**src/rtl/alu_pkg.sv**
```systemverilog
// Shared definitions for the ALU command-issue stage: opcodes, the command
// record and the issue FSM state encoding.
package alu_pkg;

    localparam int ALU_WIDTH = 8;

    localparam logic [2:0] ALU_ADD   = 3'd0;
    localparam logic [2:0] ALU_SUB   = 3'd1;
    localparam logic [2:0] ALU_AND   = 3'd2;
    localparam logic [2:0] ALU_OR    = 3'd3;
    localparam logic [2:0] ALU_XOR   = 3'd4;
    localparam logic [2:0] ALU_SHL   = 3'd5;
    localparam logic [2:0] ALU_SHR   = 3'd6;
    localparam logic [2:0] ALU_PASSA = 3'd7;

    typedef struct packed {
        logic [2:0]           sel;
        logic [ALU_WIDTH-1:0] a;
        logic [ALU_WIDTH-1:0] b;
    } alu_cmd_t;

    typedef enum logic [1:0] {
        IDLE  = 2'd0,
        EXEC  = 2'd1,
        STALL = 2'd2
    } alu_state_e;

endpackage

```
**src/rtl/alu_cmd_fifo.sv**
```systemverilog
// Synchronous FIFO with occupancy count; full/empty are derived from the count.
module alu_cmd_fifo #(
    parameter int DEPTH = 4,
    parameter int WIDTH = 19
) (
    input  logic                     clk,
    input  logic                     rst,
    input  logic                     push,
    input  logic [WIDTH-1:0]         wdata,
    input  logic                     pop,
    output logic [WIDTH-1:0]         rdata,
    output logic [$clog2(DEPTH):0]   count,
    output logic                     full,
    output logic                     empty
);
    localparam int AW = $clog2(DEPTH);

    logic [WIDTH-1:0] mem [DEPTH];
    logic [AW-1:0]    wr_ptr;
    logic [AW-1:0]    rd_ptr;
    logic             do_push;
    logic             do_pop;

    assign full    = (count == (AW+1)'(DEPTH));
    assign empty   = (count == '0);
    assign do_push = push && !full;
    assign do_pop  = pop && !empty;
    assign rdata   = mem[rd_ptr];

    // Storage carries no reset; validity is tracked entirely by count.
    always_ff @(posedge clk) begin
        if (do_push) begin
            mem[wr_ptr] <= wdata;
        end
    end

    always_ff @(posedge clk) begin
        if (rst) begin
            wr_ptr <= '0;
            rd_ptr <= '0;
            count  <= '0;
        end else begin
            if (do_push) begin
                wr_ptr <= wr_ptr + AW'(1);
            end
            if (do_pop) begin
                rd_ptr <= rd_ptr + AW'(1);
            end
            case ({do_push, do_pop})
                2'b10:   count <= count + (AW+1)'(1);
                2'b01:   count <= count - (AW+1)'(1);
                default: count <= count;
            endcase
        end
    end

endmodule

```
**src/rtl/alu_cmd_issue.sv**
```systemverilog
// Command-issue stage in front of the combinational ALU: buffers commands,
// drives the FIFO head to the ALU and registers its result. Optional macro:
// ALU_CMD_ISSUE_ZERO_FLAG_EN adds a registered rsp_zero output.
module alu_cmd_issue
    import alu_pkg::*;
#(
    parameter int DEPTH = 4,
    parameter int WIDTH = 8
) (
    input  logic                   clk,
    input  logic                   rst,
    input  logic                   cmd_valid,
    output logic                   cmd_ready,
    input  logic [2:0]             cmd_sel,
    input  logic [WIDTH-1:0]       cmd_a,
    input  logic [WIDTH-1:0]       cmd_b,
    output logic [2:0]             alu_sel,
    output logic [WIDTH-1:0]       alu_a,
    output logic [WIDTH-1:0]       alu_b,
    input  logic [WIDTH-1:0]       alu_result,
    output logic                   rsp_valid,
    input  logic                   rsp_ready,
    output logic [WIDTH-1:0]       rsp_result,
    output logic [2:0]             rsp_sel,
`ifdef ALU_CMD_ISSUE_ZERO_FLAG_EN
    output logic                   rsp_zero,
`endif
    output logic [$clog2(DEPTH):0] fifo_count,
    output alu_state_e             state
);
    localparam int CW = $clog2(DEPTH) + 1;

    typedef struct packed {
        logic [2:0]       sel;
        logic [WIDTH-1:0] a;
        logic [WIDTH-1:0] b;
    } cmd_t;

    cmd_t wr_cmd;
    cmd_t head;
    logic full;
    logic empty;
    logic push;
    logic capture;
    logic has_head_next;
    logic rsp_next;

    // Both ports transfer on a rising edge where valid && ready; ready never
    // depends combinationally on the same-cycle pop, so a full FIFO refuses.
    assign cmd_ready = !full;
    assign push      = cmd_valid && cmd_ready;
    assign capture   = !empty && (!rsp_valid || rsp_ready);
    assign wr_cmd    = '{sel: cmd_sel, a: cmd_a, b: cmd_b};

    alu_cmd_fifo #(
        .DEPTH (DEPTH),
        .WIDTH ($bits(cmd_t))
    ) u_fifo (
        .clk   (clk),
        .rst   (rst),
        .push  (push),
        .wdata (wr_cmd),
        .pop   (capture),
        .rdata (head),
        .count (fifo_count),
        .full  (full),
        .empty (empty)
    );

    assign alu_sel = empty ? 3'd0 : head.sel;
    assign alu_a   = empty ? '0 : head.a;
    assign alu_b   = empty ? '0 : head.b;

    assign has_head_next = push || (fifo_count > CW'(1)) || (!empty && !capture);
    assign rsp_next      = capture || (rsp_valid && !rsp_ready);

    always_ff @(posedge clk) begin
        if (rst) begin
            state      <= IDLE;
            rsp_valid  <= 1'b0;
            rsp_result <= '0;
            rsp_sel    <= 3'd0;
`ifdef ALU_CMD_ISSUE_ZERO_FLAG_EN
            rsp_zero   <= 1'b0;
`endif
        end else begin
            if (capture) begin
                rsp_valid  <= 1'b1;
                rsp_result <= alu_result;
                rsp_sel    <= head.sel;
`ifdef ALU_CMD_ISSUE_ZERO_FLAG_EN
                rsp_zero   <= (alu_result == '0);
`endif
            end else if (rsp_ready) begin
                rsp_valid <= 1'b0;
            end

            // STALL marks a held response blocking a waiting head command.
            if (!has_head_next && !rsp_next) begin
                state <= IDLE;
            end else if (rsp_valid && !rsp_ready && has_head_next) begin
                state <= STALL;
            end else begin
                state <= EXEC;
            end
        end
    end

endmodule

```
**config.mk**
```make
export PLATFORM = ihp-sg13g2
export DESIGN_NAME = alu_cmd_issue
export DESIGN_NICKNAME = d
export VERILOG_FILES = /design/src/rtl/alu_pkg.sv /design/src/rtl/alu_cmd_fifo.sv /design/src/rtl/alu_cmd_issue.sv
export SDC_FILE = /design/constraint.sdc
export NUM_CORES = 1
export LEC_CHECK = 0
export ABC_AREA = 1
export ABC_CLOCK_PERIOD_IN_PS = 1350
export BUFFER_PORTS_ARGS = -buffer_cell sg13g2_buf_2
export CAP_MARGIN = 20
export CORE_MARGIN = 20
export CORE_UTILIZATION = 45
export DETAILED_ROUTE_END_ITERATION = 10
export PLACE_DENSITY = 0.65
export SLEW_MARGIN = 20
export SYNTH_ARGS = -nofsm -noshare
export SYNTH_HDL_FRONTEND = slang
export SYNTH_HIERARCHICAL = 1
export SYNTH_SLANG_ARGS = --single-unit
```
**constraint.sdc**
```tcl
create_clock -name clk -period 1.35 [get_ports clk]
set_input_delay 0.3375 -clock clk [delete_from_list [all_inputs] [get_ports clk]]
set_output_delay 0.3375 -clock clk [all_outputs]
set_load 0.01 [all_outputs]
```
**ihp-sg13g2_excerpts/config.mk**
```make
# Excerpt of ihp-sg13g2/config.mk
# A value set with ?= is a default, which the design's own settings replace.
export DONT_USE_CELLS += \
sg13g2_lgcp_1 \
sg13g2_sighold \
sg13g2_slgcp_1 \
sg13g2_dfrbp_2
export CORE_MARGIN ?= 17.5
export PLACE_DENSITY ?= 0.65
export MIN_ROUTING_LAYER    ?= Metal2
export MAX_ROUTING_LAYER    ?= Metal5
```
**ihp-sg13g2_excerpts/tech.lef**
```lef
# Excerpt of ihp-sg13g2/lef/sg13g2_tech.lef
LAYER Metal1
  TYPE ROUTING ;
  DIRECTION HORIZONTAL ;
  PITCH 0.42 ;
  WIDTH 0.16 ;
END Metal1
LAYER Metal2
  TYPE ROUTING ;
  DIRECTION VERTICAL ;
  PITCH 0.48 ;
  WIDTH 0.20 ;
END Metal2
LAYER Metal3
  TYPE ROUTING ;
  DIRECTION HORIZONTAL ;
  PITCH 0.42 ;
  WIDTH 0.20 ;
END Metal3
LAYER Metal4
  TYPE ROUTING ;
  DIRECTION VERTICAL ;
  PITCH 0.48 ;
  WIDTH 0.20 ;
END Metal4
LAYER Metal5
  TYPE ROUTING ;
  DIRECTION HORIZONTAL ;
  PITCH 0.42 ;
  WIDTH 0.20 ;
END Metal5
# Excerpt of ihp-sg13g2/lef/sg13g2_stdcell.lef
SITE CoreSite
  CLASS CORE ;
  SIZE 0.48 BY 3.78 ;
END CoreSite
```
**ihp-sg13g2_excerpts/setRC.tcl**
```tcl
# Excerpt of ihp-sg13g2/setRC.tcl
# Resistance in kohm and capacitance in pF, per um of wire. Final timing uses extracted values instead.
set_layer_rc -layer Metal2 -resistance 2.53519E-03 -capacitance 1.69121E-04
set_layer_rc -layer Metal3 -resistance 1.54329E-03 -capacitance 1.82832E-04
set_layer_rc -layer Metal4 -resistance 6.31424E-04 -capacitance 1.66454E-04
set_layer_rc -layer Metal5 -resistance 6.84051E-04 -capacitance 8.57431E-05
set_wire_rc -signal -resistance 2.07259E-03 -capacitance 1.73072E-04
set_wire_rc -clock -resistance 2.48603E-03 -capacitance 1.44812E-04
```
**ihp-sg13g2_excerpts/cells.lib**
```liberty
/* Parts of the Liberty data used for synthesis and timing (excerpt, values as in the source). It
   holds, for a selection of cell families, the type with the most total area after synthesis (run
   1). Some cells of the worst setup path after layout (run 1) are included. Delay tables are given
   for some arcs of that path, cut to the rows and columns near its slews and loads. The other
   tables are samples, cut to their first index points. Everything else is left out. */
/* ihp-sg13g2/lib/sg13g2_stdcell_typ_1p20V_25C.lib */
library (sg13g2_stdcell_typ_1p20V_25C) {
  delay_model : table_lookup;
  capacitive_load_unit (1,pf);
  leakage_power_unit : "1pW";
  time_unit : "1ns";
  voltage_unit : "1V";
  input_threshold_pct_fall : 50;
  input_threshold_pct_rise : 50;
  nom_temperature : 25;
  nom_voltage : 1.2;
  output_threshold_pct_fall : 50;
  output_threshold_pct_rise : 50;
  slew_lower_threshold_pct_fall : 20;
  slew_lower_threshold_pct_rise : 20;
  slew_upper_threshold_pct_fall : 80;
  slew_upper_threshold_pct_rise : 80;
  operating_conditions (sg13g2_stdcell_typ_1p20V_25C) {
    process : 1;
    temperature : 25;
    voltage : 1.2;
  }
  power_lut_template (POWER_7x7ds1) {
    variable_1 : input_transition_time;
    variable_2 : total_output_net_capacitance;
  }
  lu_table_template (TIMING_DELAY_7x7ds1) {
    variable_1 : input_net_transition;
    variable_2 : total_output_net_capacitance;
  }
  power_lut_template (passive_POWER_7x1ds1) {
    variable_1 : input_transition_time;
  }
  cell (sg13g2_a21oi_1) {
    area : 9.072;
    cell_leakage_power : 114.477;
    pin (Y) {
      direction : "output";
      function : "!((A1*A2)+B1)";
    }
    pin (A1) {
      direction : "input";
      capacitance : 0.00301392;
    }
    pin (A2) {
      direction : "input";
      capacitance : 0.00304949;
    }
    pin (B1) {
      direction : "input";
      capacitance : 0.00287829;
    }
  }
  cell (sg13g2_a21oi_2) {
    area : 14.5152;
    pin (Y) {
      direction : "output";
      function : "!((A1*A2)+B1)";
      timing () {
        related_pin : "A1";
        timing_sense : negative_unate;
        timing_type : combinational;
        cell_fall (TIMING_DELAY_7x7ds1) {
          index_1 ("0.0186, 0.0966");
          index_2 ("0.001, 0.0468, 0.078");
          values ( \
            "0.0360945, 0.133629, 0.197825", \
            "0.0637239, 0.17566, 0.240317" \
          );
        }
      }
    }
    pin (A1) {
      direction : "input";
      capacitance : 0.00581304;
    }
    pin (A2) {
      direction : "input";
      capacitance : 0.00608028;
    }
    pin (B1) {
      direction : "input";
      capacitance : 0.00564011;
    }
  }
  cell (sg13g2_buf_2) {
    area : 9.072;
    pin (X) {
      direction : "output";
      function : "A";
      timing () {
        related_pin : "A";
        timing_sense : positive_unate;
        timing_type : combinational;
        cell_rise (TIMING_DELAY_7x7ds1) {
          index_1 ("0.0186, 0.0966");
          index_2 ("0.001, 0.0468, 0.078");
          values ( \
            "0.0560683, 0.126202, 0.169967", \
            "0.0935084, 0.164723, 0.20844" \
          );
        }
      }
    }
    pin (A) {
      direction : "input";
      capacitance : 0.00261926;
    }
  }
  cell (sg13g2_buf_8) {
    area : 23.5872;
    pin (X) {
      direction : "output";
      function : "A";
      timing () {
        related_pin : "A";
        timing_sense : positive_unate;
        timing_type : combinational;
        cell_rise (TIMING_DELAY_7x7ds1) {
          index_1 ("0.0186, 0.0966");
          index_2 ("0.001, 0.1872");
          values ( \
            "0.0558704, 0.128711", \
            "0.0936785, 0.167695" \
          );
        }
      }
    }
    pin (A) {
      direction : "input";
      capacitance : 0.00856578;
    }
  }
  cell (sg13g2_dfrbpq_1) {
    area : 48.9888;
    cell_leakage_power : 510.516;
    pin (Q) {
      direction : "output";
      function : "IQ";
    }
    pin (CLK) {
      direction : "input";
      capacitance : 0.00276968;
      internal_power () {
        rise_power (passive_POWER_7x1ds1) {
          index_1 ("0.0186, 0.0966");
          values ( \
            "0.0110468, 0.0106605" \
          );
        }
      }
    }
    pin (D) {
      direction : "input";
      capacitance : 0.00141962;
    }
    pin (RESET_B) {
      direction : "input";
      capacitance : 0.00508666;
    }
    ff (IQ,IQN) {
      clear : "RESET_B'";
      clocked_on : "CLK";
      next_state : "D";
    }
  }
  cell (sg13g2_dfrbpq_2) {
    area : 50.8032;
    pin (Q) {
      direction : "output";
      function : "IQ";
      timing () {
        related_pin : "CLK";
        timing_sense : non_unate;
        timing_type : rising_edge;
        cell_rise (TIMING_DELAY_7x7ds1) {
          index_1 ("0.0186, 0.0966, 0.174");
          index_2 ("0.001, 0.0468");
          values ( \
            "0.167479, 0.239245", \
            "0.205028, 0.276785", \
            "0.230715, 0.302456" \
          );
        }
      }
    }
    pin (CLK) {
      direction : "input";
      capacitance : 0.00277906;
    }
    pin (D) {
      direction : "input";
      capacitance : 0.00142328;
    }
    pin (RESET_B) {
      direction : "input";
      capacitance : 0.00513072;
    }
    ff (IQ,IQN) {
      clear : "RESET_B'";
      clocked_on : "CLK";
      next_state : "D";
    }
  }
  cell (sg13g2_nand2_1) {
    area : 7.2576;
    cell_leakage_power : 81.2456;
    pin (Y) {
      direction : "output";
      function : "!(A*B)";
      internal_power () {
        related_pin : "B";
        rise_power (POWER_7x7ds1) {
          index_1 ("0.0186, 0.0966, 0.174");
          index_2 ("0.001, 0.0234, 0.039");
          values ( \
            "0.00191815, 0.00206323, 0.00203896", \
            "0.00176814, 0.00192937, 0.00193448", \
            "0.00188254, 0.00186873, 0.00190522" \
          );
        }
      }
    }
    pin (A) {
      direction : "input";
      capacitance : 0.00288593;
    }
    pin (B) {
      direction : "input";
      capacitance : 0.00297812;
    }
  }
  cell (sg13g2_nor2b_1) {
    area : 9.072;
    pin (Y) {
      direction : "output";
      function : "!(A+!B_N)";
      timing () {
        related_pin : "B_N";
        timing_sense : positive_unate;
        timing_type : combinational;
        cell_rise (TIMING_DELAY_7x7ds1) {
          index_1 ("0.0186, 0.0966, 0.174");
          index_2 ("0.001, 0.0234");
          values ( \
            "0.0718906, 0.203199", \
            "0.105429, 0.236985", \
            "0.126989, 0.258726" \
          );
        }
      }
    }
    pin (A) {
      direction : "input";
      capacitance : 0.00292348;
    }
    pin (B_N) {
      direction : "input";
      capacitance : 0.00226593;
    }
  }
  cell (sg13g2_o21ai_1) {
    area : 9.072;
    cell_leakage_power : 126.64;
    pin (Y) {
      direction : "output";
      function : "!((A1+A2)*B1)";
    }
    pin (A1) {
      direction : "input";
      capacitance : 0.00337155;
    }
    pin (A2) {
      direction : "input";
      capacitance : 0.0033406;
    }
    pin (B1) {
      direction : "input";
      capacitance : 0.00320963;
    }
  }
}
```
Use of the excerpt's cells after synthesis (run 1)
- cells by type (cell ; count ; total area (um^2)):
    dfrbpq_1 ; 99 ; 4849.9
    nand2_1 ; 127 ; 921.7
    o21ai_1 ; 77 ; 698.5
    a21oi_1 ; 41 ; 372.0
    nor2b_1 ; 22 ; 199.6
    buf_8 ; 5 ; 117.9
    buf_2 ; 2 ; 18.1
    a21oi_2 ; 1 ; 14.5
    types not in the excerpt (18) ; 145 ; 1356.5
    all cells ; 519 ; 8548.7

Worst setup path after layout (run 1), arc by arc
With extracted wires. A load is pins plus wire; the timer also models wire resistance, so a delay can differ from the table's value at that load.
- path type: register to output
- launch clock arrival: 0.3368 ns
- arcs (cell ; timing arc ; edge in and out ; input wire delay (ns) ; input transition (ns) ; output load (pF) ; cell delay (ns) ; arrival at the output (ns)):
    dfrbpq_2 ; CLK to Q ; rise to rise ; 0.0000 ; 0.0364 ; 0.0339 ; 0.2271 ; 0.5640
    buf_8 ; A to X ; rise to rise ; 0.0006 ; 0.0793 ; 0.0488 ; 0.1039 ; 0.6685
    buf_16 ; A to X ; rise to rise ; 0.0006 ; 0.0384 ; 0.0672 ; 0.0780 ; 0.7471
    buf_16 ; A to X ; rise to rise ; 0.0022 ; 0.0305 ; 0.0367 ; 0.0687 ; 0.8181
    a21oi_2 ; A1 to Y ; rise to fall ; 0.0004 ; 0.0233 ; 0.0048 ; 0.0460 ; 0.8644
    a22oi_1 ; A2 to Y ; fall to rise ; 0.0000 ; 0.0370 ; 0.0046 ; 0.0895 ; 0.9540
    nor2b_1 ; B_N to Y ; rise to rise ; 0.0000 ; 0.0790 ; 0.0038 ; 0.1143 ; 1.0683
    buf_2 ; A to X ; rise to rise ; 0.0000 ; 0.0545 ; 0.0122 ; 0.0904 ; 1.1587
- arrival: 1.1588 ns
- required time: 1.0125 ns
- path slack: -0.1464 ns

==> impl_results.md, run 1 <==
- Synth cell count leaders: nand2_1, dfrbpq_1, o21ai_1, a21oi_1, inv_1
- Synth top area cells: dfrbpq_1, nand2_1, o21ai_1
- Root Buffer: buf_4
- Hold/Removal Path Class: primary input to flip-flop
- First-pass GRT wire length: 25.4 mm
- WP data required: 1.01 ns
- Final instance area: 0.0114 mm2
- Routed WL: 16.1 mm
- Top-Level Pins: 68
- Clock sinks: 99
- CP top delay family: buffers and inverters
- Die area: 0.0316 mm2
- Share of the synthesized area in the top cell type: 56.7%
- Placed Area: 0.0101 mm2
- Min Clock Period, post-route: 1.50 ns
- Netlist Area Pre-Place: 0.00855 mm2
- # nets final: 792
- Seq/Total Area, Yosys: 56.7%
- GRT Util Overall: 6.94%
- Biggest area consumer among synthesized cells: dfrbpq_1
- Count leader, synth: nand2_1
- Metal3 WL post-DR: 6.95 mm
- CP max FO: 8
- Die Ht: 178 um
- Pin count of the biggest net entering global routing: 17
- Power consumption: 12.4 mW
- Type of origin of the critical path: flip-flop
- # rows: 35
- Detailed-route DRC error count: 0
- Share of layout cells above drive strength 1: 27.1%
- Fin. Hold Viols: 0
- Fill cell count: 963
- Max_cap viols: 0
- Initial core utilization: 47.1%
- Post-Synthesis Cells: 519
- CORE AREA: 0.0182 mm2
- Dominant synthesized flop cell: dfrbpq_1
- CP bufs+invs: 4
- Area taken by multi-input logic gates: 0.00321 mm2
- Final Wtd Congestion: 0.487
- Num CTS Buffers: 17
- Clock skew: 0.00739 ns
- RSZ-0062 raised after global routing: yes
- WL per Instance: 20.9 um
- Metal2 Routed Length: 8.96 mm
- Failing checks: max-fanout violations, negative setup slack
- Clock buffer depth: 2
- Detailed Place HPWL: 12.0 mm
- Tap cells: 0
- Power per Cell Area: 1090 mW/mm2
- Via density: 5.15
- Max-fanout violation count: 1
- Hold slack: 0.191 ns
- 1st-iter DRT viols: 146
- Yosys warning total: 4
- CP dominant cell by count: buf_16
- Drt pass-1 iters: 4
- Clock-pin slew on the worst setup and hold paths: 0.04 ns
- Leak: 495 nW
- Setup TNS: -2.27 ns
- Vias in the first global route: 4056
- Worst path max stage delay: 0.23 ns
- Status: finished with violations
- Arr. time, crit path: 1.16 ns
- Max Fclk: 668 MHz
- Diodes inserted: 0
- Worst-Skew Late Latency: 0.34 ns
- FF+latch count, synth: 99
- Critical-path cell list: buf_8, buf_16, buf_16, a21oi_2, a22oi_1, nor2b_1, buf_2
- Slew margin rel.: 90.4%
- Worst vdd ir: 0.0403 V
- I/O Buffers: 67
- Initial antenna violation count: 0
- Grt total ovfl: 0
- FF-to-FF setup slack: -0.10 ns
- H-tree depth: 4
- CTS tree: done
- Register area: 0.00486 mm2
- Setup violators final: 21
- Crit. End Element: output pin
- Max-slew violation count: 0
- WL Metal4: 202 um
- Post-route ant nets: 0
- Critical path class: flip-flop to output pin
- Die W: 178 um
- Worst Max-Slew Pin Slew: 0.240 ns
- Layout area overhead: 33.4%
- Unique cell type count in the Yosys netlist: 26
- Worst path slowest cell: dfrbpq_2
- Via count: 3975
- Syn Area/Cell: 16.5 um2
- Fin worst setup slack: -0.146 ns
- Part of the cycle the worst path needs: 111%
## path summary, 6_finish.rpt
kind	depth (start not counted)	startpoint	end
setup / recovery	7	flip-flop	alu_a[4]
hold / removal	3	alu_result[5]	rsp_result[5]
setup reg to reg	16	flip-flop	rsp_sel[2]
hold reg to reg	2	u_fifo/mem[2][10]	u_fifo/mem[2][10]
## metrics by stage
| stage | std cells | worst slack, ns | util [%] |
|---|---|---|---|
| after floorplan | 616 | 0.123 | - |
| after global placement | 710 | 0.0121 | 55.4 |
| after detailed placement | 710 | -0.00783 | 55.4 |
| after CTS | 759 | -0.155 | 60.8 |
| after global routing | 772 | -0.251 | 62.8 |
| final | 772 | -0.146 | 62.8 |
## layer usage
metal | up-vias | share of wire [%] | track usage (%)
Metal1 | 2175 | - | -
Metal4 | 0 | 1.3 | 0
Metal2 | 1745 | 56 | 17.7
Metal5 | - | 0 | 0
Metal3 | 55 | 43 | 10.9
## tightest hold or removal path, delay by kind of cell
family,cells,cell delay (ns)
AND/OR/NAND/NOR,2,0.10
buffers and inverters,1,0.06
## report_power, final
| group | internal, mW | switching [mW] | total (mW) |
|---|---|---|---|
| combinational | 2.28 | 2.18 | 4.46 |
| sequential | 5.78 | 0.478 | 6.26 |
| clock | 0.923 | 0.744 | 1.67 |
## what timing repair did
action	in CTS	in global routing
hold buffers	0	0
setup buffers	19	14
pin swaps	13	21
resized for setup	60	46
endpoints found under the hold margin	0	0
endpoints found under the setup margin	25	94
## cell usage in the layout (no fill, tap or decap), drive strengths merged, types with 17 or more instances in the layout
cell type,Yosys,routed
a21oi,42,42
a22oi,19,19
buf,32,175
dfrbpq,99,99
inv,36,49
nand2,133,133
nor2,31,31
nor2b,22,22
nor3,17,17
o21ai,77,77
tiehi,2,99
## state kept, by name, summed over array words and instances (netlist names), named ones only
signal,count
u_fifo/mem,76
rsp_result,8
rsp_sel,3
u_fifo/count,3
state,2
u_fifo/rd_ptr,2
u_fifo/wr_ptr,2
rsp_valid,1
## cell families after synthesis
logic type | Yosys count | synth area share [%]
AOI/OAI and AO/OA | 138 | 15.1
xor gates and xnor gates | 2 | 0.340
buffers and inverters | 68 | 7.15
DFF | 99 | 56.7
other | 2 | 0.170
and+or+nand+nor | 210 | 20.5
## area by class of cell
cell class              instances  share of cell area [%]
clock buffers                  17                    3.44
multi-input cells             350                    28.1
tie cells                      99                    6.30
repair buffers                158                    16.9
inverters                      36                    2.00
clock inverters                13                   0.620
flip-flops and latches         99                    42.6
Note: power is estimated with default switching activity, not from simulation.
==> run 2: changes to the inputs <==
--- a/config.mk
+++ b/config.mk
@@ -5,7 +5,6 @@
 export SDC_FILE = /design/constraint.sdc
 export NUM_CORES = 1
 export LEC_CHECK = 0
-export ABC_AREA = 1
 export ABC_CLOCK_PERIOD_IN_PS = 1350
 export BUFFER_PORTS_ARGS = -buffer_cell sg13g2_buf_2
 export CAP_MARGIN = 20
==> run 2 against run 1 <==
  * Flip-flop and latch count unchanged
  * Critical path depth is 3 lower
  * Cell count down 28%
  * Utilization down 4.1 points
  * Die area fell by 0.56%
  * Maximum frequency increased by 4.0%
  * Count of clock-buffer cells in the layout unchanged
  * The flow still finishes with violations (max-fanout violations, negative setup slack)
==> impl_results.md, run 2 <==
- Status: finished with violations
- Failing checks: max-fanout violations, negative setup slack
- Most common cell after layout, fill and taps aside: tiehi
- Fin worst setup slack: -0.0887 ns (+0.0576 ns)
- Arr. time, crit path: 1.10 ns (-0.06 ns)
- Power per Cell Area: 772 mW/mm2 (-29%)
- Synth cell count leaders: dfrbpq_1, mux2_1, nor2b_1, mux4_1, mux2_2
- FF+latch count, synth: 99 (unchanged)
- WP data required: 1.01 ns (about the same)
- Biggest area consumer among synthesized cells: dfrbpq_1
- Pin count of the biggest net entering global routing: 17 (unchanged)
- Hold/Removal Path Class: primary input to flip-flop
- Worst path max stage delay: 0.23 ns (about the same)
- CP bufs+invs: 2 (-2)
- Tap cells: 0 (unchanged)
- Final Wtd Congestion: 0.491 (+0.68%)
- Regs by FF count: u_fifo/mem: 76 flops, rsp_result: 8 flops
- Die Ht: 177 um (-0.28%)
- Synth top area cells: dfrbpq_1, mux2_1, mux4_1
- CP max FO: 8 (unchanged)
- Max Fclk: 695 MHz (+4.0%)
- Seq/Total Area, Yosys: 57.1% (+0.41 points)
- Min Clock Period, post-route: 1.44 ns (-0.0576 ns)
- Initial antenna violation count: 0 (unchanged)
- Share of the synthesized area in the top cell type: 57.1% (+0.41 points)
- Worst path slowest cell: dfrbpq_2
- # nets final: 575 (-27%)
- Post-route ant nets: 0 (unchanged)
- Placed Area: 0.00985 mm2 (-2.1%)
- Drt pass-1 iters: 4 (unchanged)
- Layout area overhead: 25.2%
- WL per Instance: 26.1 um (+25%)
- Detailed Place HPWL: 10.6 mm (-11%)
- Type of origin of the critical path: flip-flop
- 1st-iter DRT viols: 145 (-0.68%)
- # rows: 35 (unchanged)
- Largest reg by FF count: u_fifo/mem
- Root Buffer: buf_4
- Max_cap viols: 0 (unchanged)
- Via density: 5.34 (+3.7%)
- Vias in the first global route: 3320 (-18%)
- Worst Max-Slew Pin Slew: 0.315 ns (+0.0744 ns)
- Detailed-route DRC error count: 0 (unchanged)
- Share of layout cells above drive strength 1: 29.4% (+2.3 points)
- Part of the cycle the worst path needs: 107% (-4.3 points)
- Max-slew violation count: 0 (unchanged)
- Max-fanout violation count: 1 (unchanged)
- CP top delay family: flip-flops
- Power consumption: 8.21 mW (-34%)
- Slew margin rel.: 87.5% (-3.0 points)
- Top-Level Pins: 68 (unchanged)
- Die area: 0.0314 mm2 (-0.56%)
- Max reg flops: 76 (unchanged)
- Fin. Hold Viols: 0 (unchanged)
- Diodes inserted: 0 (unchanged)
- RSZ-0062 raised after global routing: yes
- Post-Synthesis Cells: 324 (-38%)
- Clock buffer depth: 2 (unchanged)
- H-tree depth: 4 (unchanged)
- Initial core utilization: 46.9% (-0.18 points)
- Leak: 539 nW (+9.0%)
- Most frequent cells in the layout: tiehi, dfrbpq_1, buf_2, mux2_1
- Fill cell count: 924 (-4.0%)
- Setup violators final: 19 (-9.5%)
- Clock sinks: 99 (unchanged)
- Count leader, synth: dfrbpq_1
- Dominant synthesized flop cell: dfrbpq_1
- Via count: 2962 (-25%)
- Crit. End Element: output pin
- # hold bufs at CTS: 0 (unchanged)
- CORE AREA: 0.0181 mm2 (-0.35%)
- Critical path class: flip-flop to output pin
- Num CTS Buffers: 17 (unchanged)
- I/O Buffers: 67 (unchanged)
- Final instance area: 0.0106 mm2 (-6.8%)
- Routed WL: 14.5 mm (-10%)
- GRT Util Overall: 6.44% (-0.49 points)
- Clock skew: 0.00603 ns (-0.00136 ns)
- Netlist Area Pre-Place: 0.00849 mm2 (-0.72%)
- Unique cell type count in the Yosys netlist: 32 (+23%)
- Grt total ovfl: 0 (unchanged)
- Critical-path cell list: buf_8, mux4_1, nor2b_2, buf_2
- Die W: 177 um (-0.28%)
- Worst vdd ir: 0.00796 V (-80%)
- Hold slack: 0.179 ns (-0.0117 ns)
- Clock-pin slew on the worst setup and hold paths: 0.04 ns (about the same)
- CTS tree: done
- Yosys warning total: 4 (unchanged)
- First-pass GRT wire length: 22.4 mm (-12%)
- Syn Area/Cell: 26.2 um2 (+59%)
- Worst-Skew Late Latency: 0.34 ns (about the same)
run 2: cells by family (layout without fill, tap and decap cells):
logic type / Yosys count / after routing / synth area share, %
xor gates and xnor gates: 4 / 4 / 0.684
and+or+nand+nor: 66 / 66 / 7.29
AOI/OAI and AO/OA: 30 / 30 / 3.85
other: 2 / 99 / 0.171
muxes: 97 / 97 / 25.6
DFF: 99 / 99 / 57.1
buffers and inverters: 26 / 160 / 5.28
run 2: what timing repair did:
item                                    4_1_cts  5_1_grt
pin swaps                                     1        1
endpoints found under the setup margin       20      103
resized for setup                            17       20
endpoints found under the hold margin         0        0
setup buffers                                 9       10
run 2: through the flow:
step | instances | setup slack (ns) | setup TNS [ns] | utilization (%)
final | 555 | -0.0887 | -1.16 | 58.7
after global routing | 555 | -0.158 | -2.61 | 58.7
after CTS | 546 | -0.110 | -1.63 | 57.8
after detailed placement | 508 | -0.0455 | -0.814 | 54.4
after global placement | 508 | -0.0166 | -0.131 | 54.4
after floorplan | 421 | 0.0275 | 0 | -
run 2: metal layers:
layer / up-vias / wire [um] / track usage (%)
Metal3: 20 / 6650 / 10.8
Metal4: 6 / 108 / 0.102
Metal2: 1316 / 7710 / 15.4
Metal1: 1620 / - / -
Metal5: - / 11 / 0
run 2: report_power, final:
group	switching [mW]	total, mW	internal [mW]
Clock	0.738	1.66	0.923
Sequential	0.273	5.28	5.00
Combinational	0.430	1.27	0.839
Total	1.44	8.21	6.77
run 2: layout make-up:
type / count / area (um2) / share of cell area [%]
flip-flops and latches: 99 / 4860 / 45.7
inverters: 4 / 27.2 / 0.256
tie cells: 99 / 719 / 6.76
clock inverters: 13 / 70.8 / 0.666
clock buffers: 17 / 392 / 3.69
multi-input cells: 197 / 3230 / 30.4
repair buffers: 126 / 1330 / 12.5
run 2: path summary, 6_finish.rpt:
path                                         end  slack (ns)            start  depth (start not counted)
worst max-delay path                    alu_b[6]       -0.09        flip-flop                          4
worst min-delay path                  rsp_sel[2]        0.18              rst                          2
worst max register to register  u_fifo/wr_ptr[0]        0.08  u_fifo/count[1]                         10
worst min register to register     rsp_result[5]        0.31    rsp_result[5]                          2
